## config.mk

```make
export PLATFORM = ihp-sg13g2
export DESIGN_NAME = bin_to_bcd_converter
export DESIGN_NICKNAME = d
export VERILOG_FILES = /design/src/rtl/bin_to_bcd_converter.sv
export SDC_FILE = /design/constraint.sdc
export NUM_CORES = 1
export LEC_CHECK = 0
export BUFFER_PORTS_ARGS = -buffer_cell sg13g2_buf_4
export CELL_PAD_IN_SITES_DETAIL_PLACEMENT = 2
export CELL_PAD_IN_SITES_GLOBAL_PLACEMENT = 2
export CORE_UTILIZATION = 42
export CTS_BUF_LIST = sg13g2_buf_16
export DETAILED_ROUTE_END_ITERATION = 7
export PLACE_DENSITY_LB_ADDON = 0.05
export SYNTH_ARGS = -nofsm -noshare
export SYNTH_HDL_FRONTEND = slang
export SYNTH_SLANG_ARGS = --single-unit
```

## constraint.sdc

```tcl
create_clock -name i_clk -period 1.7 [get_ports i_clk]
set_clock_uncertainty 0.1 [all_clocks]
set_input_delay 0.34 -clock i_clk [delete_from_list [all_inputs] [get_ports i_clk]]
set_output_delay 0.34 -clock i_clk [all_outputs]
set_load 0.01 [all_outputs]
```

## src/rtl/bin_to_bcd_converter.sv

```systemverilog
// Sequential binary-to-BCD converter (shift-and-add-3), one input bit per clock.
// Inputs above 10^DIGITS-1 saturate to all nines and raise o_Overflow.
module bin_to_bcd_converter #(
  parameter int unsigned BIN_WIDTH = 16,
  parameter int unsigned DIGITS    = 4
) (
  input  logic                  i_clk,
  input  logic                  i_rst_n,
  input  logic                  i_Start,
  input  logic [BIN_WIDTH-1:0]  i_Binary,
  output logic                  o_Busy,
  output logic                  o_Done,
  output logic                  o_Overflow,
  output logic [4*DIGITS-1:0]   o_BCD
);

  localparam int unsigned     BCD_W   = 4 * DIGITS;
  localparam int unsigned     CNT_W   = $clog2(BIN_WIDTH + 1);
  localparam logic [63:0]     MAX_VAL = (64'd10 ** DIGITS) - 64'd1;
  localparam logic [CNT_W-1:0] LAST   = CNT_W'(BIN_WIDTH - 1);

  localparam logic [0:0] IDLE  = 1'b0;
  localparam logic [0:0] SHIFT = 1'b1;

  logic [0:0]           state;
  logic [BIN_WIDTH-1:0] bin_sr;
  logic [BCD_W-1:0]     scratch;
  logic [CNT_W-1:0]     cnt;
  logic                 ovf_lat;

  logic [BCD_W-1:0]     adjusted;
  logic [BCD_W-1:0]     next_scratch;
  logic [BIN_WIDTH-1:0] next_bin;
  logic                 in_ovf;
  logic [BIN_WIDTH-1:0] in_sat;

  // Saturating the input keeps every digit within 0..9 at every step.
  always_comb begin
    in_ovf = 64'(i_Binary) > MAX_VAL;
    in_sat = in_ovf ? BIN_WIDTH'(MAX_VAL) : i_Binary;
  end

  always_comb begin
    adjusted = scratch;
    for (int unsigned d = 0; d < DIGITS; d++) begin
      if (scratch[4*d +: 4] >= 4'd5) begin
        adjusted[4*d +: 4] = scratch[4*d +: 4] + 4'd3;
      end
    end
    next_scratch = {adjusted[BCD_W-2:0], bin_sr[BIN_WIDTH-1]};
    next_bin     = {bin_sr[BIN_WIDTH-2:0], 1'b0};
  end

  always_ff @(posedge i_clk or negedge i_rst_n) begin
    if (!i_rst_n) begin
      state      <= IDLE;
      bin_sr     <= '0;
      scratch    <= '0;
      cnt        <= '0;
      ovf_lat    <= 1'b0;
      o_BCD      <= '0;
      o_Busy     <= 1'b0;
      o_Done     <= 1'b0;
      o_Overflow <= 1'b0;
    end else begin
      o_Done <= 1'b0;
      case (state)
        IDLE: begin
          if (i_Start) begin
            bin_sr  <= in_sat;
            ovf_lat <= in_ovf;
            scratch <= '0;
            cnt     <= '0;
            o_Busy  <= 1'b1;
            state   <= SHIFT;
          end
        end
        SHIFT: begin
          scratch <= next_scratch;
          bin_sr  <= next_bin;
          cnt     <= cnt + 1'b1;
          // The final step's result goes straight to the output register.
          if (cnt == LAST) begin
            o_BCD      <= next_scratch;
            o_Overflow <= ovf_lat;
            o_Done     <= 1'b1;
            o_Busy     <= 1'b0;
            state      <= IDLE;
          end
        end
        default: state <= IDLE;
      endcase
    end
  end

endmodule
```

* Word-level counts from Yosys, hierarchy flattened
Cells that the tools add are included.
** Operators by class
- Add/subtract/negate cells :: 5
- Reduce and logical (&&, ||, !) cells :: 3
- Bitwise gates (word level) :: 1
- Eq/ne operators :: 3
- Multiplexer cells :: 19
- Order comparisons :: 5
** Operators with widths (number)
- one-hot mux 16 bit (2 select lines) :: 2
- 2-to-1 mux 16 bit :: 3
- >= comparator 4 x 3 -> 1 bit (second input constant) :: 4
- greater-than comparator 16 x 14 -> 1 bit (second input constant) :: 1
- adder 4 x 2 -> 4 bit (second input constant) :: 3
- 2-to-1 mux 4 bit :: 3
- one-hot mux 5 bit (2 select lines) :: 1
- 2-to-1 mux 1 bit :: 6
- AND reduction 2 bit :: 3
- adder 5 x 1 -> 5 bit (second input constant) :: 1
- equality test 5 x 4 -> 1 bit (second input constant) :: 1
- 2-to-1 mux 5 bit :: 1
- one-hot mux 1 bit (2 select lines) :: 2
- adder 3 x 2 -> 3 bit (second input constant) :: 1
- 2-to-1 mux 3 bit :: 1
- inequality test 2 x 1 -> 1 bit (second input constant) :: 1
- inequality test 2 bit (second input constant) :: 1
- NOT 1 bit :: 1
** Word-level totals
- Word-level logic and storage cells :: 45
- Input port bits :: 19
- Register bits after elaboration :: 58
- Output and inout port bits :: 19

* Logic depth before layout (Yosys ltp)
Gate-level depths: netlist (run 1).
- Depth after elaboration :: 4
- Depth in mapped cells :: 6
- Mapped depth without buffers :: 4

* Least setup slack after synthesis (run 1)
No wires, ideal clock.
- Path type :: input port to flip-flop
- Start point :: input i_Binary[5]
- End point :: register bin_sr[1]
- Data required time :: 1.462 ns
- Stages on the path :: 4
- Path buffers :: 0
- Setup time :: 0.138 ns
- Path slack :: 0.548 ns
- Arrival time :: 0.914 ns
- Path through :: or4_1 -> a221oi_1 -> and2_1 -> a221oi_1
** Between the ends
- Cells in the longest elaborated chain, start to end :: 4
** RTL lines
- start, declared :: line 10 : input logic [BIN_WIDTH-1:0] i_Binary,
- greater-than comparator 16 x 14 -> 1 bit :: line 39 : in_ovf = 64'(i_Binary) > MAX_VAL;
- 2-to-1 mux 16 bit :: line 40 : in_sat = in_ovf ? BIN_WIDTH'(MAX_VAL) : i_Binary;
- 2-to-1 mux 16 bit :: line 69 : if (i_Start) begin
- one-hot mux 16 bit (2 select lines) :: line 67 : case (state)
- end signal, assigned :: line 70 : bin_sr <= in_sat;
- end signal, assigned :: line 80 : bin_sr <= next_bin;
- end, declared :: line 26 : logic [BIN_WIDTH-1:0] bin_sr;
No other way between the ends. The select of a mux whose other input is x is not followed.
A chain may end at the register's enable or synchronous reset.

* Worst setup path in the final report (run 1)
- Start point :: register cnt[0]
- End point :: register o_BCD[10]
** Between the ends
- Cells in the longest elaborated chain, start to end :: 2
** RTL lines
- start, declared :: line 28 : logic [CNT_W-1:0] cnt;
- start signal, assigned :: line 81 : cnt <= cnt + 1'b1;
- equality test 5 x 4 -> 1 bit :: line 83 : if (cnt == LAST) begin
- AND reduction 2 bit (no source line)
- end signal, assigned :: line 84 : o_BCD <= next_scratch;
- end, declared :: line 14 : output logic [4*DIGITS-1:0] o_BCD
No other way between the ends.

==> results of run 1 <==
## per-stage QoR
step	hold slack, ns	power, W	util, %
finish	0.196	0.00635	56.0
global route	0.202	0.00668	56.0
CTS	0.186	0.00642	56.0
detailed placement	0.188	0.00440	49.1
global placement	0.182	0.00434	49.1
floorplan	0.167	0.00383	-
## placed cells by master, fill, tap and decap left out
master / count
sg13g2_mux2_2: 1
sg13g2_a21oi_1: 3
sg13g2_a22oi_1: 10
sg13g2_nand2b_1: 6
sg13g2_xnor2_1: 5
sg13g2_dfrbpq_1: 58
sg13g2_o21ai_1: 28
sg13g2_xor2_1: 2
sg13g2_and3_1: 4
sg13g2_nand2_1: 30
sg13g2_nor3_1: 5
sg13g2_buf_16: 17
sg13g2_nor2b_1: 9
sg13g2_nand4_1: 5
sg13g2_or4_1: 1
sg13g2_nand3_1: 15
sg13g2_a21o_1: 5
sg13g2_or2_1: 4
sg13g2_nand3b_1: 2
sg13g2_buf_2: 4
sg13g2_nor2_1: 16
sg13g2_mux2_1: 23
sg13g2_nor2_2: 1
sg13g2_inv_1: 31
sg13g2_buf_4: 37
sg13g2_a221oi_1: 7
sg13g2_and4_1: 2
sg13g2_buf_1: 25
sg13g2_and2_1: 1
## cells by family after synthesis
logic type             share of synthesized area [%]
XOR/XNOR                                        1.99
AND/OR/NAND/NOR                                 17.3
AO/OA/AOI/OAI                                   10.9
buffers and inverters                           5.52
multiplexers                                    8.58
flip-flops                                      55.7
## synth_stat cells (2+ instances only)
cell type        instances  share of area, %
sg13g2_o21ai_1          28               5.0
sg13g2_inv_1            25               2.7
sg13g2_nand3b_1          2              0.50
sg13g2_nor2_1           16               2.3
sg13g2_nor2b_1           9               1.6
sg13g2_a22oi_1          10               2.1
sg13g2_nand2b_1          6               1.1
sg13g2_and4_1            2              0.57
sg13g2_xor2_1            2              0.57
sg13g2_buf_8             3               1.4
sg13g2_a221oi_1          7               2.0
sg13g2_a21oi_1           3              0.53
sg13g2_and3_1            4               1.0
sg13g2_buf_1             9               1.3
sg13g2_xnor2_1           5               1.4
sg13g2_nand2_1          30               4.3
sg13g2_a21o_1            5               1.2
sg13g2_dfrbpq_1         58                56
sg13g2_or2_1             4              0.71
sg13g2_nor3_1            5              0.89
sg13g2_nand3_1          15               2.7
sg13g2_mux2_1           23               8.2
sg13g2_nand4_1           5               1.1
## power by group
group | total [W] | internal, W | switching, W
sequential | 0.00299 | 0.00267 | 0.000327
combinational | 0.00140 | 0.000755 | 0.000641
clock | 0.00196 | 0.00145 | 0.000516
total | 0.00635 | 0.00487 | 0.00148
## sequential cells by signal, summed over array words and instances (netlist names), 5 cells and up
signal   count
scratch     16
cnt          5
bin_sr      16
o_BCD       16
## final timing paths
path | startpoint | endpoint
max | cnt[0] | o_BCD[10]
max reg2reg | cnt[0] | o_BCD[10]
min | bin_sr[8] | bin_sr[9]
max in group asynchronous | i_rst_n | cnt[2]
min in group asynchronous | i_rst_n | scratch[14]
min reg2reg | bin_sr[8] | bin_sr[9]
## layer usage
| layer | share of wire (%) | vias to the layer above | routed length, µm |
|---|---|---|---|
| Metal5 | 0 | - | 0 |
| Metal4 | 0.34 | 0 | 35 |
| Metal3 | 43 | 10 | 4450 |
| Metal2 | 56 | 1005 | 5770 |
| Metal1 | - | 1164 | - |
## final cells by class
class | instances | area, µm²
Clock inverter | 6 | 32.7
Clock buffer | 17 | 771
Fill cell | 678 | 5120
Multi-Input combinational cell | 185 | 1980
Sequential cell | 58 | 2840
Inverter | 25 | 136
Timing Repair Buffer | 66 | 755
## worst max-delay path: cells and delay by family (launching register included)
kind          cells  cell delay [ns]
buf+inv           1             0.22
flops             1             0.24
mux               1             0.21
simple gates      2             0.44
==> run_results.csv, run 1 <==
group,metric,value,unit
pwr,pwr_density_cell,976,nW/µm²
critical_path,r2r.worst_path.cells,4,
logic_synthesis,yosysUniqueCellTypes,28,
sta,hold_violation_total_from_the_final_report,0,
logic_synthesis,netlist_instances,281,
critical_path,max_stage_delay,0.24,ns
placement,place.port_buffers,37,
cells_and_area,layout.nets,372,
placement,dp_worst_setup_slack,0.370,ns
run_status,run_status,"finished with violations",
critical_path,cp-end-kind,"flip-flop",
logic_synthesis,avgSynthCellArea,18.1,µm²
clock_tree,cts-root-buf,"sg13g2_buf_16",
global_routing,grt_most_used_layer,"Metal2",
global_routing,metal3_usage_in_global_routing,10.9,%
global_routing,grt_util_all_layers,7.16,%
worst_hold_path,whs_path_depth,2,
sta,setup-tns-final,0,ns
logic_synthesis,synth.cell_area,5100,µm²
logic_synthesis,post_synthesis_net_count,300,
sta,drv_slew,0,
sta,layout_worst_path_cycle_share,78.2,%
critical_path,timing.critical_path.cells,"nand4_1, nor2_2, buf_1, mux2_1",
die,tap_cells,0,
detailed_routing,detailroute.via_count,2179,
die,die_area,21100,µm²
clock_tree,numCtsBuffers,17,
sta,worst_slack,0.371,ns
clock_tree,ctsResizeCount,0,
logic_synthesis,synth.yosys.warnings,1,
global_routing,initial_antenna_violation_count,0,
global_routing,grt_use_metal4,0,%
placement,finalWeightedCongestion,0.489,
die,floorplan.rows,28,
detailed_routing,drt-initial-drc-count,63,
clock_tree,clock_path_buffers,2,
die,die_x,145,µm
detailed_routing,routed_wire_length_per_instance,28.7,µm
global_routing,grt_util_metal2,18.7,%
critical_path,regToRegSetupSlack,0.37,ns
sta,period_needed,1.33,ns
worst_hold_path,worst_hold_path_type,"reg2reg",
logic_synthesis,synth_top_flop_cell,"sg13g2_dfrbpq_1",
sta,drv_fanout,1,
cells_and_area,syn2layout_area_growth,27.7,%
critical_path,cp_max_delay_cell,"sg13g2_dfrbpq_1",
clock_tree,worstSkewPairLatency,0.22,ns
die,dieHeight,145,µm
clock_tree,tritoncts,"built",
run,number_of_max_cap_violations,0,
logic_synthesis,yosys_register_bits,58,
cells_and_area,instances_no_fill,357,
global_routing,grt_first_pass_wirelength,16.8,mm
detailed_routing,drcViolationCount,0,
detailed_routing,routed_via_density,6.10,
sta,max_clock_freq,0.753,GHz
critical_path,cp.required,1.70,ns
pwr,static_power_due_to_leakage,362,nW
die,start_util,43.8,%
critical_path,critPathArrivalTime,1.32,ns
cells_and_area,n_antenna_cell,0,
die,floorplan.core_area,11600,µm²
critical_path,timing.critical_path.from_type,"flip-flop",
detailed_routing,router_iterations_before_antenna_repair,4,
sta,rsz0062_at_grt,"no",
detailed_routing,final_antenna_net_count,0,
placement,place.detailed.hpwl,7.43,mm
run_status,failing_checks,"fanout limit",
sta,report.final.setup_viol,0,
critical_path,critical_path_peak_fanout,8,
die,design.portCount,38,
cells_and_area,layout-drive-gt1-share,16.8,%
global_routing,grt-ovfl-total,0,
pwr,ir_worst_vdd,12.4,mV
placement,post_place_cell_area,5710,µm²
global_routing,largest_net_degree_at_the_start_of_global_routing,17,
critical_path,worstSetupPathType,"reg2reg",
global_routing,grt_pass1_vias,2525,
clock_tree,clock_sinks,58,
placement,numPlacedInstances,334,
clock_tree,cts_hold_buf,0,
sta,timing.slew.headroom,90.1,%
cells_and_area,stdcell_area,6510,µm²
detailed_routing,totalWireLength,10.3,mm
sta,worst_slew_pin_slew,0.249,ns
clock_tree,clk_pin_slew,0.02,ns
clock_tree,post-cts-setup-buffer-count,0,
clock_tree,htree_levels,4,
logic_synthesis,synth.yosys.seq_area_share,55.7,%
No activity file was read; power rests on OpenSTA's default activity.
==> run 2: changes to the inputs <==
--- a/config.mk
+++ b/config.mk
@@ -8,7 +8,7 @@
 export BUFFER_PORTS_ARGS = -buffer_cell sg13g2_buf_4
 export CELL_PAD_IN_SITES_DETAIL_PLACEMENT = 2
 export CELL_PAD_IN_SITES_GLOBAL_PLACEMENT = 2
-export CORE_UTILIZATION = 42
+export CORE_UTILIZATION = 35
 export CTS_BUF_LIST = sg13g2_buf_16
 export DETAILED_ROUTE_END_ITERATION = 7
 export PLACE_DENSITY_LB_ADDON = 0.05
==> constraint.sdc (replaced) <==
create_clock -name i_clk -period 1.07 [get_ports i_clk]
set_clock_uncertainty 0.1 [all_clocks]
set_input_delay 0.214 -clock i_clk [delete_from_list [all_inputs] [get_ports i_clk]]
set_output_delay 0.214 -clock i_clk [all_outputs]
set_load 0.01 [all_outputs]
==> run 2 against run 1 <==
  * The flow finishes with violations (fanout limit, setup timing)
  * Global-route usage down 0.61 points
  * Critical endpoint is now o_BCD[0]
  * Via count is 2.2% higher
  * Register-to-register slack worse by 0.41 ns
  * Total power grew 62%
  * Wire length up 3.2%
  * Sequential share of layout area fell by 2.4 points
  * Non-clock buffer count is 23 higher
  * Combinational power rose by 74%
  * Sequential power grew 57%
  * First-iteration DRC count up 60%
==> run_results.csv, run 2 (synthesis gave the netlist of run 1 again) <==
group,metric,value,unit
sta,worst_slew_pin_slew,0.247,ns
detailed_routing,drt-initial-drc-count,101,
detailed_routing,routed_via_density,5.86,
clock_tree,numCtsBuffers,17,
clock_tree,worstSkewPairLatency,0.22,ns
clock_tree,clk_pin_slew,0.02,ns
detailed_routing,final_antenna_net_count,0,
sta,timing.slew.headroom,90.1,%
critical_path,critPathArrivalTime,1.11,ns
global_routing,grt_util_all_layers,6.55,%
critical_path,critical_path_peak_fanout,3,
die,die_area,24200,µm²
critical_path,worstSetupPathType,"reg2reg",
die,start_util,36.3,%
cells_and_area,n_antenna_cell,0,
sta,worst_slack,-0.0433,ns
critical_path,r2r.worst_path.cells,6,
global_routing,largest_net_degree_at_the_start_of_global_routing,17,
pwr,static_power_due_to_leakage,494,nW
global_routing,grt_first_pass_wirelength,17.5,mm
sta,drv_slew,0,
sta,hold_violation_total_from_the_final_report,0,
placement,place.detailed.hpwl,7.98,mm
detailed_routing,totalWireLength,10.6,mm
run_status,failing_checks,"fanout limit, setup timing",
critical_path,worst_reg2reg_path_endpoint,"o_BCD[0]",
clock_tree,clock_sinks,58,
detailed_routing,router_iterations_before_antenna_repair,4,
cells_and_area,post_route_utilization,49.0,%
cells_and_area,mostFrequentLayoutCell,"sg13g2_dfrbpq_1",
critical_path,reg2reg_from,"cnt[3]",
cells_and_area,syn2layout_area_growth,35.2,%
sta,layout_worst_path_cycle_share,104,%
sta,max_clock_freq,0.898,GHz
sta,drv_fanout,1,
detailed_routing,detailroute.via_count,2227,
sta,setup-tns-final,-0.467,ns
die,floorplan.rows,31,
worst_hold_path,min-delay-start,"i_Binary[2]",
cells_and_area,layout-drive-gt1-share,20.5,%
run_status,run_status,"finished with violations",
pwr,ir_worst_vdd,26.7,mV
worst_hold_path,destination_of_the_worst_hold_path,"bin_sr[2]",
sta,rsz0062_at_grt,"yes",
critical_path,regToRegSetupSlack,-0.04,ns
cells_and_area,final.fill_count,871,
die,die_x,156,µm
global_routing,grt-ovfl-total,0,
detailed_routing,routed_wire_length_per_instance,27.8,µm
clock_tree,htree_levels,4,
sta,report.final.setup_viol,15,
cells_and_area,reg_top3,"bin_sr (16), o_BCD (16), scratch (16)",
die,design.portCount,38,
die,tap_cells,0,
clock_tree,cts-root-buf,"sg13g2_buf_16",
run,number_of_max_cap_violations,0,
cells_and_area,most-common-layout-cells,"sg13g2_dfrbpq_1 (56), sg13g2_buf_4 (40), sg13g2_buf_1 (32)",
critical_path,cp-end-kind,"flip-flop",
die,dieHeight,156,µm
global_routing,initial_antenna_violation_count,0,
clock_tree,tritoncts,"built",
clock_tree,clock_path_buffers,2,
worst_hold_path,whs_path_depth,3,
placement,place.port_buffers,37,
die,floorplan.core_area,14100,µm²
worst_hold_path,worst_hold_path_type,"in2reg",
sta,period_needed,1.11,ns
critical_path,timing.critical_path.from_type,"flip-flop",
placement,finalWeightedCongestion,0.485,
global_routing,grt_pass1_vias,2612,
pwr,pwr_density_cell,1490,nW/µm²
critical_path,cp.required,1.07,ns
detailed_routing,drcViolationCount,0,
cells_and_area,layout.nets,395,
## run 2: cell types whose count changed in the layout (fill, tap and decap cells not counted), sizes merged
cell  before  now
buf       83  106
## run 2: cell type report
class	instances	area, µm²	area share [%]
clock buffers	17	771	11.2
clock inverters	6	32.7	0.474
inverters	25	136	1.97
multi-input cells	185	1980	28.7
flip-flops and latches	58	2840	41.3
repair buffers	89	1130	16.4
## run 2: where the power goes
| part | switching [W] | internal (W) |
|---|---|---|
| logic | 0.00108 | 0.00136 |
| clock network | 0.000831 | 0.00230 |
| registers | 0.000456 | 0.00424 |
## run 2: metrics by stage
step | total power (W) | instances | setup slack, ns | hold slack, ns | area [µm²]
final | 0.0103 | 380 | -0.0433 | 0.0780 | 6890
after CTS | 0.0103 | 377 | -0.0512 | 0.0641 | 6770
after global placement | 0.00703 | 354 | -0.0899 | 0.178 | 5970
after global routing | 0.0109 | 380 | -0.109 | 0.0853 | 6890
after floorplan | 0.00609 | 281 | 0.0164 | 0.167 | 5100
after detailed placement | 0.00711 | 354 | -0.117 | 0.186 | 5970
## run 2: how the worst max path moves through the flow
stage	from	to	slack, ns	depth (start not counted)
final	cnt[3]	o_BCD[0]	-0.04	6
after floorplan	cnt[0]	o_BCD[4]	0.02	4
after global placement	i_Binary[5]	bin_sr[1]	-0.09	5
after global routing	cnt[3]	o_BCD[3]	-0.11	6
after detailed placement	i_Binary[5]	bin_sr[3]	-0.12	5
after CTS	cnt[0]	o_BCD[3]	-0.05	6
## run 2: timing repair
item                                    in CTS  in global routing
hold buffers                                 0                  0
endpoints found under the setup margin      15                 28
setup buffers                                0                  3
pin swaps                                    1                  2
gates resized for setup                      0                 10
## run 2: metal layers
metal,vias to the layer above,global-route usage [%],wire (µm)
Metal5,-,0,0
Metal4,0,0,81
Metal3,17,10.1,4570
Metal1,1213,-,-
Metal2,997,16.9,5930
## run 2: worst max-delay path, cell delays in order (launching register included)
cell and delay [ns]:
sg13g2_dfrbpq_2 0.18, sg13g2_nand4_1 0.15, sg13g2_buf_2 0.12, sg13g2_nor2_2 0.10, sg13g2_buf_8 0.11, sg13g2_buf_1 0.07, sg13g2_mux2_2 0.17
==> run 3: changes to the inputs <==
--- a/config.mk
+++ b/config.mk
@@ -5,10 +5,11 @@
 export SDC_FILE = /design/constraint.sdc
 export NUM_CORES = 1
 export LEC_CHECK = 0
+export ABC_AREA = 1
 export BUFFER_PORTS_ARGS = -buffer_cell sg13g2_buf_4
 export CELL_PAD_IN_SITES_DETAIL_PLACEMENT = 2
 export CELL_PAD_IN_SITES_GLOBAL_PLACEMENT = 2
-export CORE_UTILIZATION = 35
+export CORE_UTILIZATION = 34
 export CTS_BUF_LIST = sg13g2_buf_16
 export DETAILED_ROUTE_END_ITERATION = 7
 export PLACE_DENSITY_LB_ADDON = 0.05
==> run 3 against run 2 <==
  * Synthesized cell count increased by 13%
  * Flip-flop and latch count did not move
  * Cell area up 1.1%
  * Cell count grew 12%
  * Count of clock-buffer cells in the layout stayed put
  * Clock power barely moved
  * The run still ends with fanout limit, setup timing unresolved
  * Hold slack got worse by 0.0026 ns
  * Combinational power up 25%
  * Largest cell class unchanged
  * Die area grew 0.15%
  * Critical path type unchanged
  * First-iteration DRC count fell by 13%
  * Critical endpoint is now o_BCD[13]
==> run_results.csv, run 3 <==
group,metric,value,unit
run_status,run_status,"finished with violations",
run_status,failing_checks,"fanout limit, setup timing",
cells_and_area,syn2layout_area_growth,40.4,%
pwr,static_power_due_to_leakage,499,nW
sta,rsz0062_at_grt,"yes",
sta,worst_slack,-0.0136,ns
logic_synthesis,synth_top_area_cell,"sg13g2_dfrbpq_1",
detailed_routing,detail_route.wirelength.metal2,6.41,mm
cells_and_area,layout.nets,441,
clock_tree,clk_pin_slew,0.02,ns
clock_tree,htree_levels,4,
clock_tree,tritoncts,"built",
detailed_routing,drt-initial-drc-count,88,
critical_path,endpoint,"o_BCD[13]",
detailed_routing,final_antenna_net_count,0,
die,dieHeight,156,µm
clock_tree,clock_sinks,58,
die,floorplan.rows,31,
critical_path,regToRegSetupSlack,-0.01,ns
worst_hold_path,worst_hold_path_type,"in2reg",
die,floorplan.core_area,14100,µm²
die,die_x,156,µm
critical_path,worst_reg2reg_path_endpoint,"o_BCD[13]",
cells_and_area,most-common-layout-cells,"sg13g2_nand2_1 (89), sg13g2_dfrbpq_1 (54), sg13g2_buf_4 (44)",
cells_and_area,layout-drive-gt1-share,27.2,%
global_routing,grt_first_pass_wirelength,17.8,mm
cells_and_area,instances_no_fill,426,
placement,numPlacedInstances,394,
sta,layout_worst_path_cycle_share,101,%
pwr,pwr_density_cell,1570,nW/µm²
detailed_routing,totalWireLength,10.9,mm
critical_path,cp-end-kind,"flip-flop",
clock_tree,cts_hold_buf,0,
die,die_area,24300,µm²
die,start_util,35.1,%
sta,worst_slew_pin_slew,0.157,ns
sta,report.final.setup_viol,3,
sta,max_clock_freq,0.923,GHz
cells_and_area,reg_top3,"bin_sr (16), o_BCD (16), scratch (16)",
global_routing,grt_util_all_layers,6.70,%
sta,drv_fanout,1,
logic_synthesis,avgSynthCellArea,15.7,µm²
logic_synthesis,netlist_instances,317,
logic_synthesis,yosysUniqueCellTypes,20,
pwr,ir_worst_vdd,21.5,mV
critical_path,timing.critical_path.from_type,"flip-flop",
run,number_of_max_cap_violations,0,
detailed_routing,metal3RoutedLength,4.51,mm
global_routing,grt_pass1_vias,2701,
global_routing,initial_antenna_violation_count,0,
cells_and_area,final.fill_count,872,
placement,place.port_buffers,37,
logic_synthesis,yosysMostFrequentCell,"sg13g2_nand2_1",
logic_synthesis,synth_area_leaders,"sg13g2_dfrbpq_1 (57%), sg13g2_nand2_1 (16%), sg13g2_o21ai_1 (5.7%), sg13g2_inv_1 (3.2%), sg13g2_a21oi_1 (2.7%)",
critical_path,cp.required,1.05,ns
detailed_routing,router_iterations_before_antenna_repair,4,
sta,hold_violation_total_from_the_final_report,0,
die,design.portCount,38,
die,tap_cells,0,
clock_tree,worstSkewPairLatency,0.21,ns
logic_synthesis,synthTopCellsByCount,"sg13g2_nand2_1 (112), sg13g2_dfrbpq_1 (58), sg13g2_o21ai_1 (31), sg13g2_inv_1 (29), sg13g2_a21oi_1 (15)",
global_routing,largest_net_degree_at_the_start_of_global_routing,17,
critical_path,reg2reg_from,"cnt[0]",
critical_path,critical_path_source,"cnt[0]",
sta,drv_slew,0,
clock_tree,numCtsBuffers,17,
logic_synthesis,synth_top_flop_cell,"sg13g2_dfrbpq_1",
detailed_routing,drcViolationCount,0,
detailed_routing,detailroute.via_count,2354,
logic_synthesis,post_synthesis_net_count,336,
logic_synthesis,synth.yosys.seq_area_share,57.3,%
critical_path,r2r.worst_path.cells,8,
detailed_routing,routed_wire_length_per_instance,25.7,µm
clock_tree,clock_path_buffers,2,
detailed_routing,metal4_wirelength,7,µm
critical_path,worstSetupPathType,"reg2reg",
logic_synthesis,yosys_register_bits,58,
logic_synthesis,synth.yosys.warnings,1,
sta,period_needed,1.08,ns
critical_path,critical_path_peak_fanout,7,
global_routing,grt-ovfl-total,0,
detailed_routing,highest_layer,"Metal4",
cells_and_area,mostFrequentLayoutCell,"sg13g2_nand2_1",
placement,finalWeightedCongestion,0.490,
detailed_routing,routed_via_density,5.53,
sta,final.hold.worst_slack,0.0754,ns
clock_tree,cts-root-buf,"sg13g2_buf_16",
cells_and_area,n_antenna_cell,0,
critical_path,critPathArrivalTime,1.06,ns
placement,place.detailed.hpwl,7.85,mm
logic_synthesis,synth.cell_area,4960,µm²
logic_synthesis,synth_top_cell_area_share,57.3,%
sta,timing.slew.headroom,93.7,%
run 3: changes by cell type in the layout (fill, tap and decap cells not counted), sizes merged, moves of 5 or more:
cell / before / now
a21oi: 3 / 15
a221oi: 7 / 0
buf: 106 / 116
inv: 31 / 38
mux2: 24 / 0
nand2: 30 / 113
nand4: 5 / 0
nor2b: 9 / 3
run 3: cell type report:
class | count | area [µm²] | share of cell area [%]
clock buffers | 17 | 771 | 11.1
multi-input cells | 214 | 1870 | 26.8
inverters | 32 | 185 | 2.66
flip-flops and latches | 58 | 2850 | 40.9
clock inverters | 6 | 32.7 | 0.469
repair buffers | 99 | 1260 | 18.1
run 3: worst min path at each step:
stage / from / endpoint / slack (ns) / cells after the start
final: i_Binary[4] / bin_sr[4] / 0.08 / 3
after global routing: i_Binary[5] / bin_sr[5] / 0.07 / 3
after CTS: i_Binary[4] / bin_sr[4] / 0.06 / 3
after detailed placement: o_BCD[10] / o_BCD[10] / 0.19 / 2
after global placement: o_BCD[6] / o_BCD[6] / 0.18 / 2
after floorplan: ovf_lat / o_Overflow / 0.17 / 2
run 3: per-stage QoR:
stage | power (W) | utilization [%] | TNS, ns | setup WS [ns] | instance area (µm²)
floorplan | 0.00629 | - | -0.0344 | -0.00583 | 4980
global placement | 0.00735 | 41.8 | 0 | 0.000445 | 5900
detailed placement | 0.00745 | 41.9 | -0.200 | -0.0326 | 5920
CTS | 0.0108 | 48.2 | -0.00397 | -0.00261 | 6810
global route | 0.0116 | 49.4 | -0.705 | -0.0648 | 6970
finish | 0.0109 | 49.4 | -0.0305 | -0.0136 | 6970
run 3: kinds of logic after synthesis:
| kind of cell | synth area share (%) |
|---|---|
| XOR/XNOR | 2.05 |
| buffers and inverters | 6.87 |
| AND/OR/NAND/NOR | 23.4 |
| flip-flops | 57.3 |
| AO/OA/AOI/OAI | 10.4 |
run 3: metal layers:
metal | vias to the layer above | GRT usage [%]
Metal1 | 1269 | -
Metal2 | 1081 | 17.8
Metal3 | 4 | 9.86
Metal4 | 0 | 0
Metal5 | - | 0
run 3: critical path, cell delays in order, from the launching register on:
cell and delay, ns:
sg13g2_dfrbpq_2 0.19, sg13g2_nand2_2 0.06, sg13g2_nor3_2 0.10, sg13g2_nand2_2 0.08, sg13g2_nor2_2 0.12, sg13g2_buf_8 0.13
sg13g2_buf_16 0.08, sg13g2_nand2_2 0.04, sg13g2_o21ai_1 0.05
run 3: where the power goes:
group	total [W]	switching, W	internal [W]
clock	0.00315	0.000852	0.00230
sequential	0.00470	0.000359	0.00434
combinational	0.00306	0.00167	0.00140
total	0.0109	0.00288	0.00804
run 3: what timing repair did:
item,in CTS,in global routing
hold endpoints to repair,0,0
resized for setup,8,28
setup endpoints to repair,28,40
setup buffers,5,4
gates cloned,0,0
pin swaps,4,4
